===== src/rtl/alu_pkg.sv =====
// ---------------------------------------------------------------------------
// alu_pkg
//   Definitions shared by the ALU mini project: the adder, the bit-serial
//   subtractor and the ALU top.
//   - DEFAULT_WIDTH : default operand width
//   - *_CODE        : 2-bit encodings of the serial FSM states
//   - state_t       : enum built on those encodings
//   - sub_ref       : reference difference A-B in WIDTH+1 bits
// ---------------------------------------------------------------------------
package alu_pkg;

   localparam int DEFAULT_WIDTH = 3;

   localparam logic [1:0] IDLE_CODE  = 2'd0;
   localparam logic [1:0] LOAD_CODE  = 2'd1;
   localparam logic [1:0] SHIFT_CODE = 2'd2;
   localparam logic [1:0] DONE_CODE  = 2'd3;

   typedef enum logic [1:0] {
      IDLE  = IDLE_CODE,
      LOAD  = LOAD_CODE,
      SHIFT = SHIFT_CODE,
      DONE  = DONE_CODE
   } state_t;

   // Two's-complement A-B for DEFAULT_WIDTH operands. The result never
   // overflows because the extra bit is the final borrow.
   function automatic logic [DEFAULT_WIDTH:0] sub_ref(
      input logic [DEFAULT_WIDTH-1:0] a,
      input logic [DEFAULT_WIDTH-1:0] b
   );
      return {1'b0, a} - {1'b0, b};
   endfunction

endpackage


===== src/rtl/serial_sub_if.sv =====
// ---------------------------------------------------------------------------
// serial_sub_if
//   Request/result bundle of the bit-serial subtractor.
//
//   Handshake: the master raises start with A/B valid. The slave samples
//   start only while idle (busy=0). The request is accepted at the first
//   rising edge where the slave is in IDLE and start=1. Starts seen while
//   busy are dropped, not queued. The result appears on out together with
//   a one-cycle done pulse. out then holds until the next done.
//
//   Signals:
//     start  master->slave  request
//     A, B   master->slave  unsigned minuend / subtrahend
//     out    slave->master  {final_borrow, diff}, WIDTH+1 bits
//     busy   slave->master  operation in flight (LOAD/SHIFT)
//     done   slave->master  one-cycle result strobe
//     zero   slave->master  result==0, only with SERIAL_SUB_ZERO_FLAG_EN
// ---------------------------------------------------------------------------
interface serial_sub_if #(
   parameter int WIDTH = alu_pkg::DEFAULT_WIDTH
);
   logic             start;
   logic [WIDTH-1:0] A;
   logic [WIDTH-1:0] B;
   logic [WIDTH:0]   out;
   logic             busy;
   logic             done;
`ifdef SERIAL_SUB_ZERO_FLAG_EN
   logic             zero;
`endif

`ifdef SERIAL_SUB_ZERO_FLAG_EN
   modport master (output start, A, B, input out, busy, done, zero);
   modport slave  (input start, A, B, output out, busy, done, zero);
`else
   modport master (output start, A, B, input out, busy, done);
   modport slave  (input start, A, B, output out, busy, done);
`endif
endinterface


===== src/rtl/full_sub_bit.sv =====
// ---------------------------------------------------------------------------
// full_sub_bit
//   1-bit full subtractor: computes a - b - bin.
//     a, b, bin : minuend bit, subtrahend bit, borrow in
//     d         : difference bit
//     bout      : borrow out
// ---------------------------------------------------------------------------
module full_sub_bit (
   input  logic a,
   input  logic b,
   input  logic bin,
   output logic d,
   output logic bout
);
   assign d    = a ^ b ^ bin;
   // Borrow when a=0,b=1, or when the bits are equal and a borrow ripples in.
   assign bout = (~a & b) | (~(a ^ b) & bin);
endmodule


===== src/rtl/serial_sub.sv =====
// ---------------------------------------------------------------------------
// serial_sub
//   Bit-serial subtractor: out = A - B, with the operands processed LSB
//   first, one bit per clock, through a single full_sub_bit and a borrow
//   flop.
//   The FSM runs IDLE -> LOAD -> SHIFT (WIDTH cycles) -> DONE -> IDLE.
//   done pulses in the IDLE cycle after DONE, which is also the first cycle
//   a new start may be sampled.
//
//   Ports:
//     clk, rst   clock, synchronous active-high reset
//     bus        serial_sub_if.slave (start, A, B, out, busy, done[, zero])
//     state_dbg  current FSM state
//
//   Build option: with SERIAL_SUB_ZERO_FLAG_EN defined, bus.zero reports
//   out==0. It is updated together with out.
// ---------------------------------------------------------------------------
module serial_sub
   import alu_pkg::*;
#(
   parameter int WIDTH = DEFAULT_WIDTH
) (
   input  logic        clk,
   input  logic        rst,
   serial_sub_if.slave bus,
   output state_t      state_dbg
);

   localparam int             CW   = $clog2(WIDTH + 1);
   localparam logic [CW-1:0]  LAST = CW'(WIDTH - 1);

   state_t           state;
   logic [WIDTH-1:0] a_sr;
   logic [WIDTH-1:0] b_sr;
   logic [WIDTH-1:0] diff;
   logic             borrow;
   logic [CW-1:0]    cnt;
   logic [WIDTH:0]   out_r;
   logic [WIDTH:0]   out_next;
   logic             busy_r;
   logic             done_r;
   logic             d_bit;
   logic             bout_bit;
`ifdef SERIAL_SUB_ZERO_FLAG_EN
   logic             zero_r;
`endif

   full_sub_bit u_bit (
      .a    (a_sr[0]),
      .b    (b_sr[0]),
      .bin  (borrow),
      .d    (d_bit),
      .bout (bout_bit)
   );

   assign out_next = {borrow, diff};

   always_ff @(posedge clk) begin
      if (rst) begin
         state  <= IDLE;
         a_sr   <= '0;
         b_sr   <= '0;
         diff   <= '0;
         borrow <= 1'b0;
         cnt    <= '0;
         out_r  <= '0;
         busy_r <= 1'b0;
         done_r <= 1'b0;
`ifdef SERIAL_SUB_ZERO_FLAG_EN
         zero_r <= 1'b0;
`endif
      end else begin
         case (state)
            IDLE: begin
               done_r <= 1'b0;
               if (bus.start) begin
                  state  <= LOAD;
                  busy_r <= 1'b1;
               end
            end
            LOAD: begin
               a_sr   <= bus.A;
               b_sr   <= bus.B;
               borrow <= 1'b0;
               cnt    <= '0;
               state  <= SHIFT;
            end
            SHIFT: begin
               // The new difference bit enters at the MSB. After WIDTH
               // shifts, the first-computed bit has reached bit 0.
               diff   <= WIDTH'({d_bit, diff} >> 1);
               borrow <= bout_bit;
               a_sr   <= a_sr >> 1;
               b_sr   <= b_sr >> 1;
               cnt    <= cnt + 1'b1;
               if (cnt == LAST) begin
                  state  <= DONE;
                  busy_r <= 1'b0;
               end
            end
            DONE: begin
               out_r  <= out_next;
               done_r <= 1'b1;
`ifdef SERIAL_SUB_ZERO_FLAG_EN
               zero_r <= (out_next == '0);
`endif
               state  <= IDLE;
            end
            default: state <= IDLE;
         endcase
      end
   end

   assign bus.out   = out_r;
   assign bus.busy  = busy_r;
   assign bus.done  = done_r;
`ifdef SERIAL_SUB_ZERO_FLAG_EN
   assign bus.zero  = zero_r;
`endif
   assign state_dbg = state;

endmodule


===== src/flat_wrapper.sv =====
// flat-port wrapper written by rule: the top's interface ports become plain ports
module serial_sub_flat import alu_pkg::*;
#(
   parameter int WIDTH = DEFAULT_WIDTH
)
  (clk, rst, state_dbg, bus_start, bus_A, bus_B, bus_out, bus_busy, bus_done);
  serial_sub_if #(.WIDTH(WIDTH)) bus_i ();
  input  logic clk;
  input  logic rst;
  output state_t state_dbg;
  input wire logic [$bits(bus_i.start)-1:0] bus_start;
  input wire logic [$bits(bus_i.A)-1:0] bus_A;
  input wire logic [$bits(bus_i.B)-1:0] bus_B;
  output wire logic [$bits(bus_i.out)-1:0] bus_out;
  output wire logic [$bits(bus_i.busy)-1:0] bus_busy;
  output wire logic [$bits(bus_i.done)-1:0] bus_done;
  assign bus_i.start = bus_start;
  assign bus_i.A = bus_A;
  assign bus_i.B = bus_B;
  assign bus_out = bus_i.out;
  assign bus_busy = bus_i.busy;
  assign bus_done = bus_i.done;
  serial_sub #(.WIDTH(WIDTH)) u_core (.clk(clk), .rst(rst), .bus(bus_i), .state_dbg(state_dbg));
endmodule

===== config.mk =====
export PLATFORM = asap7
export DESIGN_NAME = serial_sub_flat
export DESIGN_NICKNAME = d
export VERILOG_FILES = /design/src/rtl/alu_pkg.sv /design/src/rtl/serial_sub_if.sv /design/src/rtl/full_sub_bit.sv /design/src/rtl/serial_sub.sv /design/src/flat_wrapper.sv
export SDC_FILE = /design/constraint.sdc
export NUM_CORES = 1
export LEC_CHECK = 0
export BUFFER_PORTS_ARGS = -buffer_cell BUFx2_ASAP7_75t_R
export CAP_MARGIN = 40
export CORE_MARGIN = 2
export CORE_UTILIZATION = 40
export CORNER = WC
export CTS_BUF_LIST = BUFx16f_ASAP7_75t_R
export CTS_CLUSTER_SIZE = 10
export DETAILED_ROUTE_END_ITERATION = 10
export PLACE_DENSITY = 0.57
export SLEW_MARGIN = 25
export SYNTH_ARGS = -nofsm -noshare
export SYNTH_HDL_FRONTEND = slang
export SYNTH_SLANG_ARGS = --single-unit
export TNS_END_PERCENT = 1

===== constraint.sdc =====
# times in ps, capacitances in fF
create_clock -name clk -period 690 [get_ports clk]
set_input_delay 103.5 -clock clk [delete_from_list [all_inputs] [get_ports clk]]
set_output_delay 103.5 -clock clk [all_outputs]
set_load 5 [all_outputs]

===== asap7_excerpts/config.mk =====
# Excerpt of asap7/config.mk
# A value set with ?= is a default, which the design's own settings replace.
export DONT_USE_CELLS          = *x1p*_ASAP7* *xp*_ASAP7*
export DONT_USE_CELLS          += SDF* ICG*
export IO_PLACER_H             ?= M4
export IO_PLACER_V             ?= M5
export PLACE_DENSITY ?= 0.60
export MIN_ROUTING_LAYER       ?= M2
export MIN_CLK_ROUTING_LAYER   ?= M4
export MAX_ROUTING_LAYER       ?= M7

===== asap7_excerpts/tech.lef =====
# Excerpt of asap7/lef/asap7_tech_1x_201209.lef
LAYER M2
  TYPE ROUTING ;
  DIRECTION HORIZONTAL ;
  WIDTH 0.018 ;
  PITCH 0.045 0.036 ;
END M2
LAYER M3
  TYPE ROUTING ;
  DIRECTION VERTICAL ;
  PITCH 0.036 ;
  WIDTH 0.018 ;
END M3
LAYER M4
  TYPE ROUTING ;
  DIRECTION HORIZONTAL ;
  PITCH 0.048 ;
  WIDTH 0.024 ;
END M4
LAYER M5
  TYPE ROUTING ;
  DIRECTION VERTICAL ;
  PITCH 0.048 ;
  WIDTH 0.024 ;
END M5
LAYER M6
  TYPE ROUTING ;
  DIRECTION HORIZONTAL ;
  PITCH 0.064 ;
  WIDTH 0.032 ;
END M6
LAYER M7
  TYPE ROUTING ;
  DIRECTION VERTICAL ;
  PITCH 0.064 ;
  WIDTH 0.032 ;
  TYPE ROUTING ;
  DIRECTION VERTICAL ;
END M7
# Excerpt of asap7/lef/asap7sc7p5t_28_R_1x_220121a.lef
SITE asap7sc7p5t
  CLASS CORE ;
  SIZE 0.054 BY 0.270 ;
END asap7sc7p5t

===== asap7_excerpts/setRC.tcl =====
# Excerpt of asap7/setRC.tcl
# kohm/um and fF/um, for estimates until the routed wires are extracted.
set_layer_rc -layer M2 -resistance 4.62311E-02 -capacitance 1.84542E-01
set_layer_rc -layer M3 -resistance 3.63251E-02 -capacitance 1.53955E-01
set_layer_rc -layer M4 -resistance 2.03083E-02 -capacitance 1.89434E-01
set_layer_rc -layer M5 -resistance 1.93005E-02 -capacitance 1.71593E-01
set_layer_rc -layer M6 -resistance 1.18619E-02 -capacitance 1.76146E-01
set_layer_rc -layer M7 -resistance 1.25311E-02 -capacitance 1.47030E-01
set_wire_rc -signal -resistance 3.23151E-02 -capacitance 1.73323E-01
set_wire_rc -clock -resistance 5.13971E-02 -capacitance 1.44549E-01

===== asap7_excerpts/cells.lib =====
/* Excerpt of the cell library that the flow read, with its values unchanged. Cells: for some kinds
   of gate, the type with the most instances after synthesis of the first run. Some cells of the
   worst setup path after layout of the first run are included. Delay tables are given for some arcs
   of that path. Units and nominal conditions, the same in each file, are given once. Other cells,
   attributes and tables are omitted. */
/* asap7/lib/NLDM/asap7sc7p5t_INVBUF_RVT_SS_nldm_220122.lib.gz */
library (asap7sc7p5t_INVBUF_RVT_SS_nldm_211120) {
  delay_model : table_lookup;
  capacitive_load_unit (1,ff);
  leakage_power_unit : "1pW";
  time_unit : "1ps";
  voltage_unit : "1V";
  nom_temperature : 100;
  nom_voltage : 0.63;
  operating_conditions (PVT_0P63V_100C) {
    process : 1;
    temperature : 100;
    voltage : 0.63;
  }
  lu_table_template (delay_template_7x7_x1) {
    variable_1 : input_net_transition;
    variable_2 : total_output_net_capacitance;
  }
  cell (BUFx2_ASAP7_75t_R) {
    area : 0.0729;
    pin (Y) {
      direction : output;
      function : "A";
      max_capacitance : 92.16;
      timing () {
        related_pin : "A";
        timing_sense : positive_unate;
        timing_type : combinational;
        cell_rise (delay_template_7x7_x1) {
          index_1 ("5, 10, 20, 40, 80, 160, 320");
          index_2 ("1.44, 2.88, 5.76, 11.52, 23.04, 46.08, 92.16");
          values ( \
            "24.4071, 29.7048, 39.3654, 58.0474, 95.0163, 168.819, 316.285", \
            "26.3042, 31.6256, 41.1868, 59.9505, 96.839, 170.67, 318.201", \
            "29.897, 35.1704, 44.8399, 63.53, 100.531, 174.337, 321.807", \
            "36.702, 41.9959, 51.6744, 70.2806, 107.291, 181.112, 328.579", \
            "46.8935, 52.3365, 62.1418, 80.8792, 117.768, 191.583, 339.081", \
            "60.9308, 66.7068, 76.5867, 95.437, 132.318, 205.994, 353.48", \
            "79.8397, 86.3696, 96.8407, 115.442, 152.355, 226.391, 373.977" \
          );
        }
      }
    }
    pin (A) {
      direction : input;
      capacitance : 0.5065;
      rise_capacitance : 0.5065;
      fall_capacitance : 0.506375;
    }
  }
  cell (INVx1_ASAP7_75t_R) {
    area : 0.04374;
    leakage_power () {
      value : 707.158;
    }
    pin (Y) {
      direction : output;
      function : "!A";
      max_capacitance : 46.08;
    }
    pin (A) {
      direction : input;
      capacitance : 0.578766;
      rise_capacitance : 0.578766;
      fall_capacitance : 0.578112;
    }
  }
}
/* asap7/lib/NLDM/asap7sc7p5t_OA_RVT_SS_nldm_211120.lib.gz */
library (asap7sc7p5t_OA_RVT_SS_nldm_211120) {
  cell (OA211x2_ASAP7_75t_R) {
    area : 0.11664;
    leakage_power () {
      value : 2244.72;
    }
    pin (Y) {
      direction : output;
      function : "(A1 * B * C) + (A2 * B * C)";
      max_capacitance : 92.16;
    }
    pin (A1) {
      direction : input;
      capacitance : 0.452518;
      rise_capacitance : 0.450054;
      fall_capacitance : 0.452518;
    }
    pin (A2) {
      direction : input;
      capacitance : 0.481403;
      rise_capacitance : 0.481403;
      fall_capacitance : 0.480953;
    }
    pin (B) {
      direction : input;
      capacitance : 0.364942;
      rise_capacitance : 0.364942;
      fall_capacitance : 0.359935;
    }
    pin (C) {
      direction : input;
      capacitance : 0.375156;
      rise_capacitance : 0.375156;
      fall_capacitance : 0.368269;
    }
  }
}
/* asap7/lib/NLDM/asap7sc7p5t_SEQ_RVT_SS_nldm_220123.lib */
library (asap7sc7p5t_SEQ_RVT_SS_nldm_220123) {
  lu_table_template (delay_template_7x7) {
    variable_1 : input_net_transition;
    variable_2 : total_output_net_capacitance;
  }
  cell (DFFHQNx1_ASAP7_75t_R) {
    area : 0.2916;
    leakage_power () {
      value : 3148.24;
    }
    pin (QN) {
      direction : output;
      function : "IQN";
      max_capacitance : 46.08;
      timing () {
        related_pin : "CLK";
        timing_sense : non_unate;
        timing_type : rising_edge;
        cell_rise (delay_template_7x7) {
          index_1 ("5, 10, 20, 40, 80, 160, 320");
          index_2 ("0.72, 1.44, 2.88, 5.76, 11.52, 23.04, 46.08");
          values ( \
            "68.8935, 76.5347, 89.0468, 110.158, 148.157, 222.098, 369.315", \
            "70.7005, 78.3365, 90.8545, 111.962, 149.964, 223.905, 371.122", \
            "74.3807, 82.0118, 94.5251, 115.641, 153.635, 227.579, 374.803", \
            "81.1795, 88.81, 101.323, 122.435, 160.434, 234.392, 381.591", \
            "91.51, 99.1698, 111.686, 132.8, 170.79, 244.732, 391.961", \
            "106.218, 113.873, 126.389, 147.51, 185.513, 259.439, 406.666", \
            "126.752, 134.408, 146.944, 168.06, 206.058, 280.033, 427.459" \
          );
        }
      }
    }
    pin (CLK) {
      direction : input;
      capacitance : 0.446638;
      rise_capacitance : 0.446567;
      fall_capacitance : 0.446638;
    }
    pin (D) {
      direction : input;
      capacitance : 0.524726;
      rise_capacitance : 0.524726;
      fall_capacitance : 0.518657;
    }
    ff (IQN,IQNN) {
      clocked_on : "CLK";
      next_state : "!D";
    }
  }
}
/* asap7/lib/NLDM/asap7sc7p5t_SIMPLE_RVT_SS_nldm_211120.lib.gz */
library (asap7sc7p5t_SIMPLE_RVT_SS_nldm_211120) {
  cell (NAND2x1_ASAP7_75t_R) {
    area : 0.08748;
    leakage_power () {
      value : 1019.9;
    }
    pin (Y) {
      direction : output;
      function : "(!A) + (!B)";
      max_capacitance : 46.08;
    }
    pin (A) {
      direction : input;
      capacitance : 0.924899;
      rise_capacitance : 0.924899;
      fall_capacitance : 0.89242;
    }
    pin (B) {
      direction : input;
      capacitance : 0.924444;
      rise_capacitance : 0.924352;
      fall_capacitance : 0.924444;
    }
  }
}

* Word-level counts from Yosys, hierarchy flattened
Cells that the tools add are included.
** Cells by class
- Reductions and logical operators :: 6
- $add $sub $neg :: 1
- Mux-type cells :: 11
- Bitwise operators :: 7
- Equal/unequal tests :: 6
** Operators by type and width (count)
- one-hot mux 3 bit (2 select lines) :: 2
- one-hot mux 2 bit (4 select lines) :: 1
- equality test 2 bit, second input constant :: 3
- one-hot mux 1 bit (2 select lines) :: 3
- nonzero test 2 bit :: 3
- two-way mux 2 bit :: 2
- one-hot mux 2 bit (2 select lines) :: 1
- AND reduction 3 bit :: 1
- adder 2 x 1 -> 2 bit, second input constant :: 1
- bitwise AND 1 bit :: 2
- equality test 2 x 1 -> 1 bit, second input constant :: 1
- zero test 2 bit :: 1
- two-way mux 1 bit :: 2
- inequality test 2 x 1 -> 1 bit, second input constant :: 1
- inequality test 2 bit, second input constant :: 1
- NOT 1 bit :: 2
- AND reduction 2 bit :: 1
- bitwise XOR 1 bit :: 2
- bitwise OR 1 bit :: 1
** Word-level totals
- Register bits :: 20
- Input bits :: 9

* Logic depth before layout (Yosys ltp)
Gate-level depths: netlist of the first run.
- Depth after elaboration :: 5
- Gate-level depth with buffers :: 5

* By module
A second synthesis of the first run with hierarchy kept.
** Second synthesis, totals
- Cell total of the unflattened synthesis :: 118
- Area total of the unflattened synthesis :: 15.251 um^2
** Modules (own cells, without submodules)
- serial_sub :: cells an instance 115, area each 14.901 um^2, times used 1
- full_sub_bit :: cells an instance 3, area each 0.350 um^2, times used 1

* Worst setup path before layout of the first run
Ideal clock, no wire load.
- Path type :: reg2reg
- From :: register u_core.state[1] (netlist: u_core.state_dbg[1])
- To :: register u_core.state[0] (netlist: u_core.state_dbg[0])
- Slack :: 376.4 ps
- Buffers on the path :: 2
- Data required time :: 662.7 ps
- Cell stages (with the launch flop) :: 6
- Arrival time :: 286.3 ps
- Library setup time :: 27.3 ps
- Cell sequence :: DFFHQNx1 > INVx1 > BUFx6f > AND3x1 > OA211x2 > BUFx3
** Between the ends
- Cells in the longest elaborated chain, start to end :: 3
- Elaborated cells between the ends (all ways) :: 8
- Classes of those cells :: eq/ne: 5; mux: 1; reduce/logical: 2
** Ends and longest elaborated chain
- start, declared :: line serial_sub.sv:32 : state_t state;
- start signal, assigned :: line serial_sub.sv:60 : state <= IDLE;
- start signal, assigned :: line serial_sub.sv:77 : state <= LOAD;
- start signal, assigned :: line serial_sub.sv:86 : state <= SHIFT;
- equality test 2 bit / zero test 2 bit (equally long branches) :: line serial_sub.sv:73 : case (state)
- inequality test 2 x 1 -> 1 bit (no source line) / inequality test 2 bit (equally long branches)
- AND reduction 2 bit (no source line)
Several ways; a longest one is shown, not always the timed one.
A chain may end at the register's enable or synchronous reset.

* Worst setup path after layout of the first run
- From :: register u_core.state[1] (netlist: u_core.state_dbg[1])
- To :: output port state_dbg[1]
** RTL lines
- end, declared :: line flat_wrapper.sv:10 : output state_t state_dbg;
No word-level cell between the ends.

* The excerpt's cells in the synthesized netlist of the first run
** Cells by type
- DFFHQNx1 :: count 20, area 5.832 um^2
- INVx1 :: count 16, area 0.700 um^2
- OA211x2 :: count 13, area 1.516 um^2
- NAND2x1 :: count 9, area 0.787 um^2
- BUFx2 :: count 7, area 0.510 um^2
- types not in the excerpt (19) :: count 53, area 6.065 um^2
- all cells :: count 118, area 15.411 um^2

* Slew, load and delay along the final worst setup path of the first run
Loads are pin plus wire capacitance. Wire resistance can move a delay away from a plain table lookup.
** Start of the path
- Path type :: reg2out
- Clock arrival at the launching flip-flop :: 50.9 ps
** Arcs
- DFFHQNx1 :: pins CLK->QN, edge in and out rise->rise, wire delay to the input 0.0 ps, input transition 15.2 ps, fanout 1, output load 0.55 fF, arc delay 70.8 ps, output arrival 121.7 ps
- BUFx2 :: pins A->Y, edge in and out rise->rise, wire delay to the input 0.0 ps, input transition 24.8 ps, fanout 23, output load 20.16 fF, arc delay 91.1 ps, output arrival 212.8 ps
- INVx1 :: pins A->Y, edge in and out rise->fall, wire delay to the input 3.7 ps, input transition 157.3 ps, fanout 11, output load 7.06 fF, arc delay 91.4 ps, output arrival 307.9 ps
- BUFx2 :: pins A->Y, edge in and out fall->fall, wire delay to the input 0.9 ps, input transition 107.0 ps, fanout 1, output load 5.26 fF, arc delay 67.7 ps, output arrival 376.4 ps
** At the end point
- Arrival time :: 377.0 ps
- Data required time :: 586.5 ps
- Slack :: 209.5 ps

==> results.md, run 1 <==
- Die area: 104 um^2
- Initial Utilization: between 40% and 50%
- HP Class: reg -> reg
- Share of cells above drive strength 1: 44.4%
- Final critical-path required period: between 400 and 500 ps
- Antenna viol nets, final: 0
- Final Hold Vio Count: 0
- Yosys cell types: 24
- Unrepaired setup endpoints after global routing: no
- Synthesized area: 15.4 um^2
- Routed length per instance: roughly 1.5 um
- CP required: 587 ps
- Synth warnings: 1
- CP max FO: 23
- Dpl hpwl: between 150 and 200 um
- Max VDD drop: 1490 uV
- Aggregate global routing overflow: 0
- Sequential element share of the synthesized area: between 30% and 40%
- Top post-synthesis cells by area: DFFHQNx1 (38%), OA211x2 (9.8%), NAND2x1 (5.1%)
- Flip-flop and latch count after synthesis: 20
- Hold-fix buffers, CTS: 0
- Worst R2R End: u_core.diff[2]
- Clk root buf: BUFx16f
- Setup TNS: 0 ps
- FMAX: roughly 2100 MHz
- # Post-CTS Setup Buffers: 0
- H-tree lvl count: 1
- Area leader, netlist: DFFHQNx1
- First-pass GRT wire length: between 400 and 500 um
- Die span in x: 10.2 um
- Routed vias: 955
- Worst R2R Setup Slack: 314 ps
- Clk sink count: 20
- Max incr delay on CP: 91 ps
- Post-route cell area: 17.6 um^2
- Avg Inst Size Synth: between 0.1 and 0.15 um^2
- CTS clk-pin slew, worst paths: 15 ps
- Vias in the first global route: 948
- CP Capture Type: primary output
- Placer Congestion: 0.485
- Clock tree from TritonCTS: done
- Status: finished, final reports clean
- Crit path to: state_dbg[1]
- Crit path launch type: register
- Mapped Cells: 118
- Post-DP Area: ~17 um^2
- Post-CTS Resized: 0
- Core area: around 36 um^2
- Ys flop type: DFFHQNx1
- FFs w/ async S/R, synth: 0%
- Clk Latency, worst-skew pair: ~51 ps
- DRC: 0
- Reg2Reg Depth: 4
- Pins Over Slew Limit: 0
- Site row count: 22
- Port Buffers: 16
- FF-to-FF Start: u_core.state_dbg[1]
- I/O pins: 17
- Pre-antenna DRT Iters: 2
- Chip Height: 10.2 um
- # diodes: 0
- Max Cap Viol: 0
- Setup Viol. Count Final: 0
- Largest net degree at the start of global routing: 24
- Crit Path Class: reg -> out
- Vias/cell: between 5 and 6
- Num CTS Buffers: 3
- Worst setup startpoint: u_core.state_dbg[1]
- Hold WS: 90.4 ps
- PwrDens: 4500 mW/mm^2
- Fin nets: about 140
- CP arrival: 377 ps
- Overall power: 79.1 uW
- Least-Margin Pin Slew: approximately 160 ps
- Area grow syn2layout: 14.2%
- Total track usage: 3.22%
- Fill cells: 200
- Slew headroom: 50.8%
- Max clock buf depth: 2
- Initial detailed-routing violation count: 5
- Post-route clock period utilization: between 60% and 70%
- Syn nets: 128
- Commonest cells in the netlist: DFFHQNx1 (20), INVx1 (16), OA211x2 (13)
- Pleak: 0.218 uW
- Clock Skew: 2.40 ps
- Critical path, cell by cell: BUFx2 -> INVx1 -> BUFx2
- Worst path slowest cell: INVx1
- Overall routed net length: between 200 and 300 um
- Most frequent cell after synthesis: DFFHQNx1
- Crit path top cell by count: BUFx2
- Post-synth top area share: 37.8%
## layout by cell type (no fill, tap or decap)
master	Yosys	final
AO32x1	1	1
XNOR2x2	1	1
AND3x1	3	3
AO21x1	5	5
BUFx16f	0	3
INVx1	16	16
NOR2x2	2	2
OR3x1	2	2
AND2x2	4	4
NOR2x1	4	4
OA211x2	13	13
BUFx6f	4	1
FAx1	1	1
BUFx2	7	17
OR2x2	5	5
BUFx4f	0	1
OA31x2	1	1
AOI21x1	4	4
OAI21x1	1	1
DFFHQNx1	20	20
INVx2	1	2
OA21x2	6	6
AOI211x1	4	4
NAND2x1	9	9
## through the flow
stage          setup slack [ps]  std cells  utilization [%]
2_1_floorplan               376        118                -
3_3_place_gp                271        164             45.0
3_5_place_dp                266        166             45.7
4_1_cts                     209        170             48.6
6_report                    209        170             48.6
5_1_grt                     195        170             48.6
## worst max-delay path, delay by kind of cell (launching register included)
kind / cells / cell delay [ps]
buffers and inverters: 3 / 250
DFF: 1 / 71
## cell type report
cell class | instances | area (um^2) | share of cell area [%]
flip-flops and latches | 20 | 5.83 | 33.1
well taps | 44 | 1.28 | 7.29
multi-input cells | 66 | 7.20 | 40.9
clock buffers | 3 | 0.962 | 5.47
inverters | 17 | 0.758 | 4.31
repair buffers | 19 | 1.50 | 8.53
clock inverters | 1 | 0.0583 | 0.331
## worst min path at each step
stage	slack [ps]	depth (start not counted)	from	endpoint
2_1_floorplan	86	1	u_core.diff[0]	u_core.diff[0]
3_3_place_gp	91	1	u_core.diff[0]	u_core.diff[0]
3_5_place_dp	91	1	u_core.diff[0]	u_core.diff[0]
4_1_cts	91	1	u_core.diff[0]	u_core.diff[0]
5_1_grt	94	1	u_core.diff[0]	u_core.diff[0]
6_report	90	1	u_core.diff[0]	u_core.diff[0]
## kinds of logic (layout without fill, tap and decap cells)
| logic type | after synthesis | in the layout | synth area share (%) |
|---|---|---|---|
| compound gates | 35 | 35 | 27.2 |
| xor+xnor | 1 | 1 | 1.04 |
| simple gates | 29 | 29 | 17.2 |
| buf+inv | 32 | 40 | 15.4 |
| fa+ha+maj | 1 | 1 | 1.32 |
| flops | 20 | 20 | 37.8 |
## state kept, by name, indices dropped and copies added, names as in the netlist
register          cells
u_core.state_dbg      2
u_core.b_sr           3
u_core.a_sr           3
u_core.bus.done       1
u_core.diff           3
u_core.bus.out        4
u_core.borrow         1
u_core.bus.busy       1
u_core.cnt            2
## per-layer routing
layer | vias to the layer above | global-route usage, % | wire length, um
M1 | 395 | - | -
M2 | 504 | 6.49 | 102
M3 | 42 | 5.50 | 108
M4 | 14 | 2.11 | 25
M5 | 0 | 1.88 | 13
M6 | 0 | 0 | 0
M7 | - | 0 | 0
## report_power, final
group	total (uW)	internal [uW]	switching (uW)
registers	31.6	30.2	1.40
clock network	34.3	23.8	10.5
logic	13.2	6.17	6.88
No activity file was read; power rests on OpenSTA's default activity.
==> run 2, diff against run 1 <==
ABC_AREA = 1   (was unset)
PLACE_DENSITY = 0.59   (was 0.57)
clock period = 400 ps   (was 690 ps; I/O delays follow)
==> run 2 against run 1 <==
Effect of this change:
- worst setup slack worse by 150 ps
- clock power rose by 66%
- wire length down 15%
- combinational power is 130% higher
- via count is 13% lower
- critical path depth increased by 2
- clock-buffer cell count stayed put
- cell area down 5.5%
- register-to-register slack worse by 250 ps
- critical endpoint is now u_core.a_sr[1]
- highest routed layer unchanged
==> results.md, run 2 <==
- Commonest cells in the netlist: DFFHQNx1 (20), INVx1 (17), AOI21x1 (16) (was DFFHQNx1 (20), INVx1 (16), OA211x2 (13))
- # diodes: 0 (unchanged)
- Most frequent cells in the layout: DFFHQNx1 (20), INVx1 (17), BUFx2 (17) (was DFFHQNx1 (20), BUFx2 (17), INVx1 (16))
- CP required: 437 ps (was 587 ps)
- Port Buffers: 16 (unchanged)
- Syn nets: 113 (was 128)
- Clock Skew: 1.66 ps (was 2.40 ps)
- Pre-CTS setup slack: 61.3 ps (was 266 ps)
- Final worst setup slack: 61.8 ps (was 209 ps)
- Setup TNS: 0 ps (unchanged)
- Max FFs per register: 4 (unchanged)
- Aggregate global routing overflow: 0 (unchanged)
- Post-CTS Resized: 0 (unchanged)
- Share of cells above drive strength 1: 25.4% (was 44.4%)
- Total track usage: 2.92% (was 3.22%)
- Site row count: 21 (was 22)
- # Post-CTS Setup Buffers: 0 (unchanged)
- Routed length per instance: 1.33 um (was 1.47 um)
- WP buf/inv: 1 (was 3)
- CP Capture Type: register (was primary output)
- Yosys cell types: 19 (was 24)
- Fin util: 50.8% (was 48.6%)
- Unrepaired setup endpoints after global routing: no (unchanged)
- Crit Path Class: reg -> reg (was reg -> out)
- CP delay by family, top: simple AND/OR/NAND/NOR gates (was buffers and inverters)
- FMAX: 2960 MHz
- Least-Margin Pin Slew: 163 ps (was 158 ps)
- Ys flop type: DFFHQNx1 (unchanged)
- Vias/cell: 5.18 (was 5.62)
- Post-route clock period utilization: between 80% and 90%
- Fin nets: 130 (was 137)
- Synth warnings: 1 (unchanged)
- Placer Congestion: 0.474 (was 0.485)
- Num CTS Buffers: 3 (unchanged)
- Clk root buf: BUFx16f (unchanged)
- Die span in x: 9.88 um (was 10.2 um)
- Dpl hpwl: 167 um (was 193 um)
- Critical path, cell by cell: INVx4 -> NOR2x2 -> NOR2x2 -> NAND2x1 -> AOI21x1 (was BUFx2 -> INVx1 -> BUFx2)
- Most frequent cell after synthesis: DFFHQNx1 (unchanged)
- Status: finished, final reports clean (unchanged)
- Initial detailed-routing violation count: 7 (was 5)
- Commonest non-fill, non-tap cell in the layout: DFFHQNx1 (unchanged)
- Hold-fix buffers, CTS: 0 (unchanged)
- Core area: 32.8 um^2 (was 36.2 um^2)
- Slew headroom: 49.2% (was 50.8%)
- Max clock buf depth: 2 (unchanged)
- Area grow syn2layout: 20.2% (was 14.2%)
- Antenna viol nets, final: 0 (unchanged)
- Sequential element share of the synthesized area: 42.1% (was 37.8%)
- I/O pins: 17 (unchanged)
- CTS clk-pin slew, worst paths: 14 ps (was 15 ps)
- Post-synth top area share: 42.1% (was 37.8%)
- Routed vias: 828 (was 955)
- Flip-flop and latch count after synthesis: 20 (unchanged)
- PwrDens: 8760 mW/mm^2 (was 4500 mW/mm^2)
- H-tree lvl count: 1 (unchanged)
- Pleak: 0.193 uW (was 0.218 uW)
- Clk Latency, worst-skew pair: 49 ps (was 51 ps)
- HP Class: in -> reg (was reg -> reg)
- Area leader, netlist: DFFHQNx1 (unchanged)
- Final critical-path required period: 338 ps
- Chip Height: 9.88 um (was 10.2 um)
- Pins Over Slew Limit: 0 (unchanged)
- Crit path top cell by count: NOR2x2 (was BUFx2)
- Final Hold Vio Count: 0 (unchanged)
- Die area: 97.6 um^2 (was 104 um^2)
- FFs w/ async S/R, synth: 0% (unchanged)
- Max incr delay on CP: 127 ps (was 91 ps)
- Pre-antenna DRT Iters: 2 (unchanged)
- Initial Utilization: 42.2% (was 42.5%)
- CP arrival: 376 ps (was 377 ps)
- DRC: 0 (unchanged)
- CP max FO: 9 (was 23)
- Clock tree from TritonCTS: done (unchanged)
- Vias in the first global route: 867 (was 948)
- Synthesized area: 13.8 um^2 (was 15.4 um^2)
- Overall routed net length: 213 um (was 250 um)
- Avg Inst Size Synth: 0.134 um^2 (was 0.131 um^2)
- Worst path slowest cell: DFFHQNx1 (was INVx1)
- Largest net degree at the start of global routing: 20 (was 24)
- First-pass GRT wire length: 379 um (was 414 um)
- Setup Viol. Count Final: 0 (unchanged)
- Max Cap Viol: 0 (unchanged)
- Crit path launch type: register (unchanged)
- Max VDD drop: 4760 uV (was 1490 uV)
- Mapped Cells: 103 (was 118)
- Top post-synthesis cells by area: DFFHQNx1 (42%), AOI21x1 (13%), NAND2x1 (9.5%) (was DFFHQNx1 (38%), OA211x2 (9.8%), NAND2x1 (5.1%))
- Clk sink count: 20 (unchanged)
## run 2: changes by cell type in the layout (fill, tap and decap cells not counted), moves of 2 or more
| cell | before | now |
|---|---|---|
| AOI22x1 | 0 | 4 |
| OR2x2 | 5 | 0 |
| AND3x1 | 3 | 0 |
| INVx2 | 2 | 0 |
| AOI211x1 | 4 | 0 |
| AOI21x1 | 4 | 16 |
| NAND2x1 | 9 | 15 |
| AND2x2 | 4 | 0 |
| OA21x2 | 6 | 4 |
| OA211x2 | 13 | 1 |
| NAND3x1 | 0 | 2 |
## run 2: logic make-up (layout without fill, tap and decap cells)
group                      count (synthesis)  in the layout  synth area share [%]
adders and majority gates                  1              1                  1.48
and+or+nand+nor                           26             26                  18.8
buffers and inverters                     24             39                  11.3
DFF                                       20             20                  42.1
AOI/OAI and AO/OA                         32             32                  26.3
## run 2: per-layer routing
layer  wire [um]  GRT usage (%)
M7             0              0
M6             0              0
M5             9           1.17
M4            19           1.76
M3            96           5.30
M2            87           6.14
## run 2: through the flow
step / hold WS, ps / std cells / total power (uW) / cell area (um^2)
finish: 44.1 / 160 / 146 / 16.6
global route: 45.8 / 160 / 150 / 16.6
CTS: 43.7 / 160 / 147 / 16.6
detailed placement: 88.6 / 157 / 90.2 / 15.7
global placement: 87.7 / 157 / 89.9 / 15.7
floorplan: 69.6 / 103 / 87.0 / 13.8
## run 2: power by group
part | total (uW) | leakage [uW] | internal (uW) | switching (uW)
logic | 30.0 | 0.119 | 10.7 | 19.2
clock network | 57.1 | 0.0212 | 40.5 | 16.5
registers | 58.7 | 0.0525 | 54.5 | 4.11
total | 146 | 0.193 | 106 | 39.8
## run 2: path summary, 6_finish.rpt
| path | start | end | slack (ps) | cells past startpoint |
|---|---|---|---|---|
| setup / recovery | u_core.state_dbg[1] | u_core.a_sr[1] | 62 | 5 |
| hold / removal | bus_B[0] | u_core.b_sr[0] | 44 | 3 |
| setup reg to reg | u_core.state_dbg[1] | u_core.a_sr[1] | 62 | 5 |
| hold reg to reg | u_core.diff[1] | u_core.diff[0] | 87 | 1 |
## run 2: layout make-up
type                    instances  area [um^2]
clock buffers                   3        0.962
fillers                       195         16.1
repair buffers                 17         1.24
multi-input cells              59         6.44
inverters                      19        0.933
flip-flops and latches         20         5.83
well taps                      42         1.22
## run 2: worst register-to-register path: stages (launching register included)
cell,delay [ps]
DFFHQNx1,127
INVx4,33
NOR2x2,48
NOR2x2,64
NAND2x1,34
AOI21x1,20
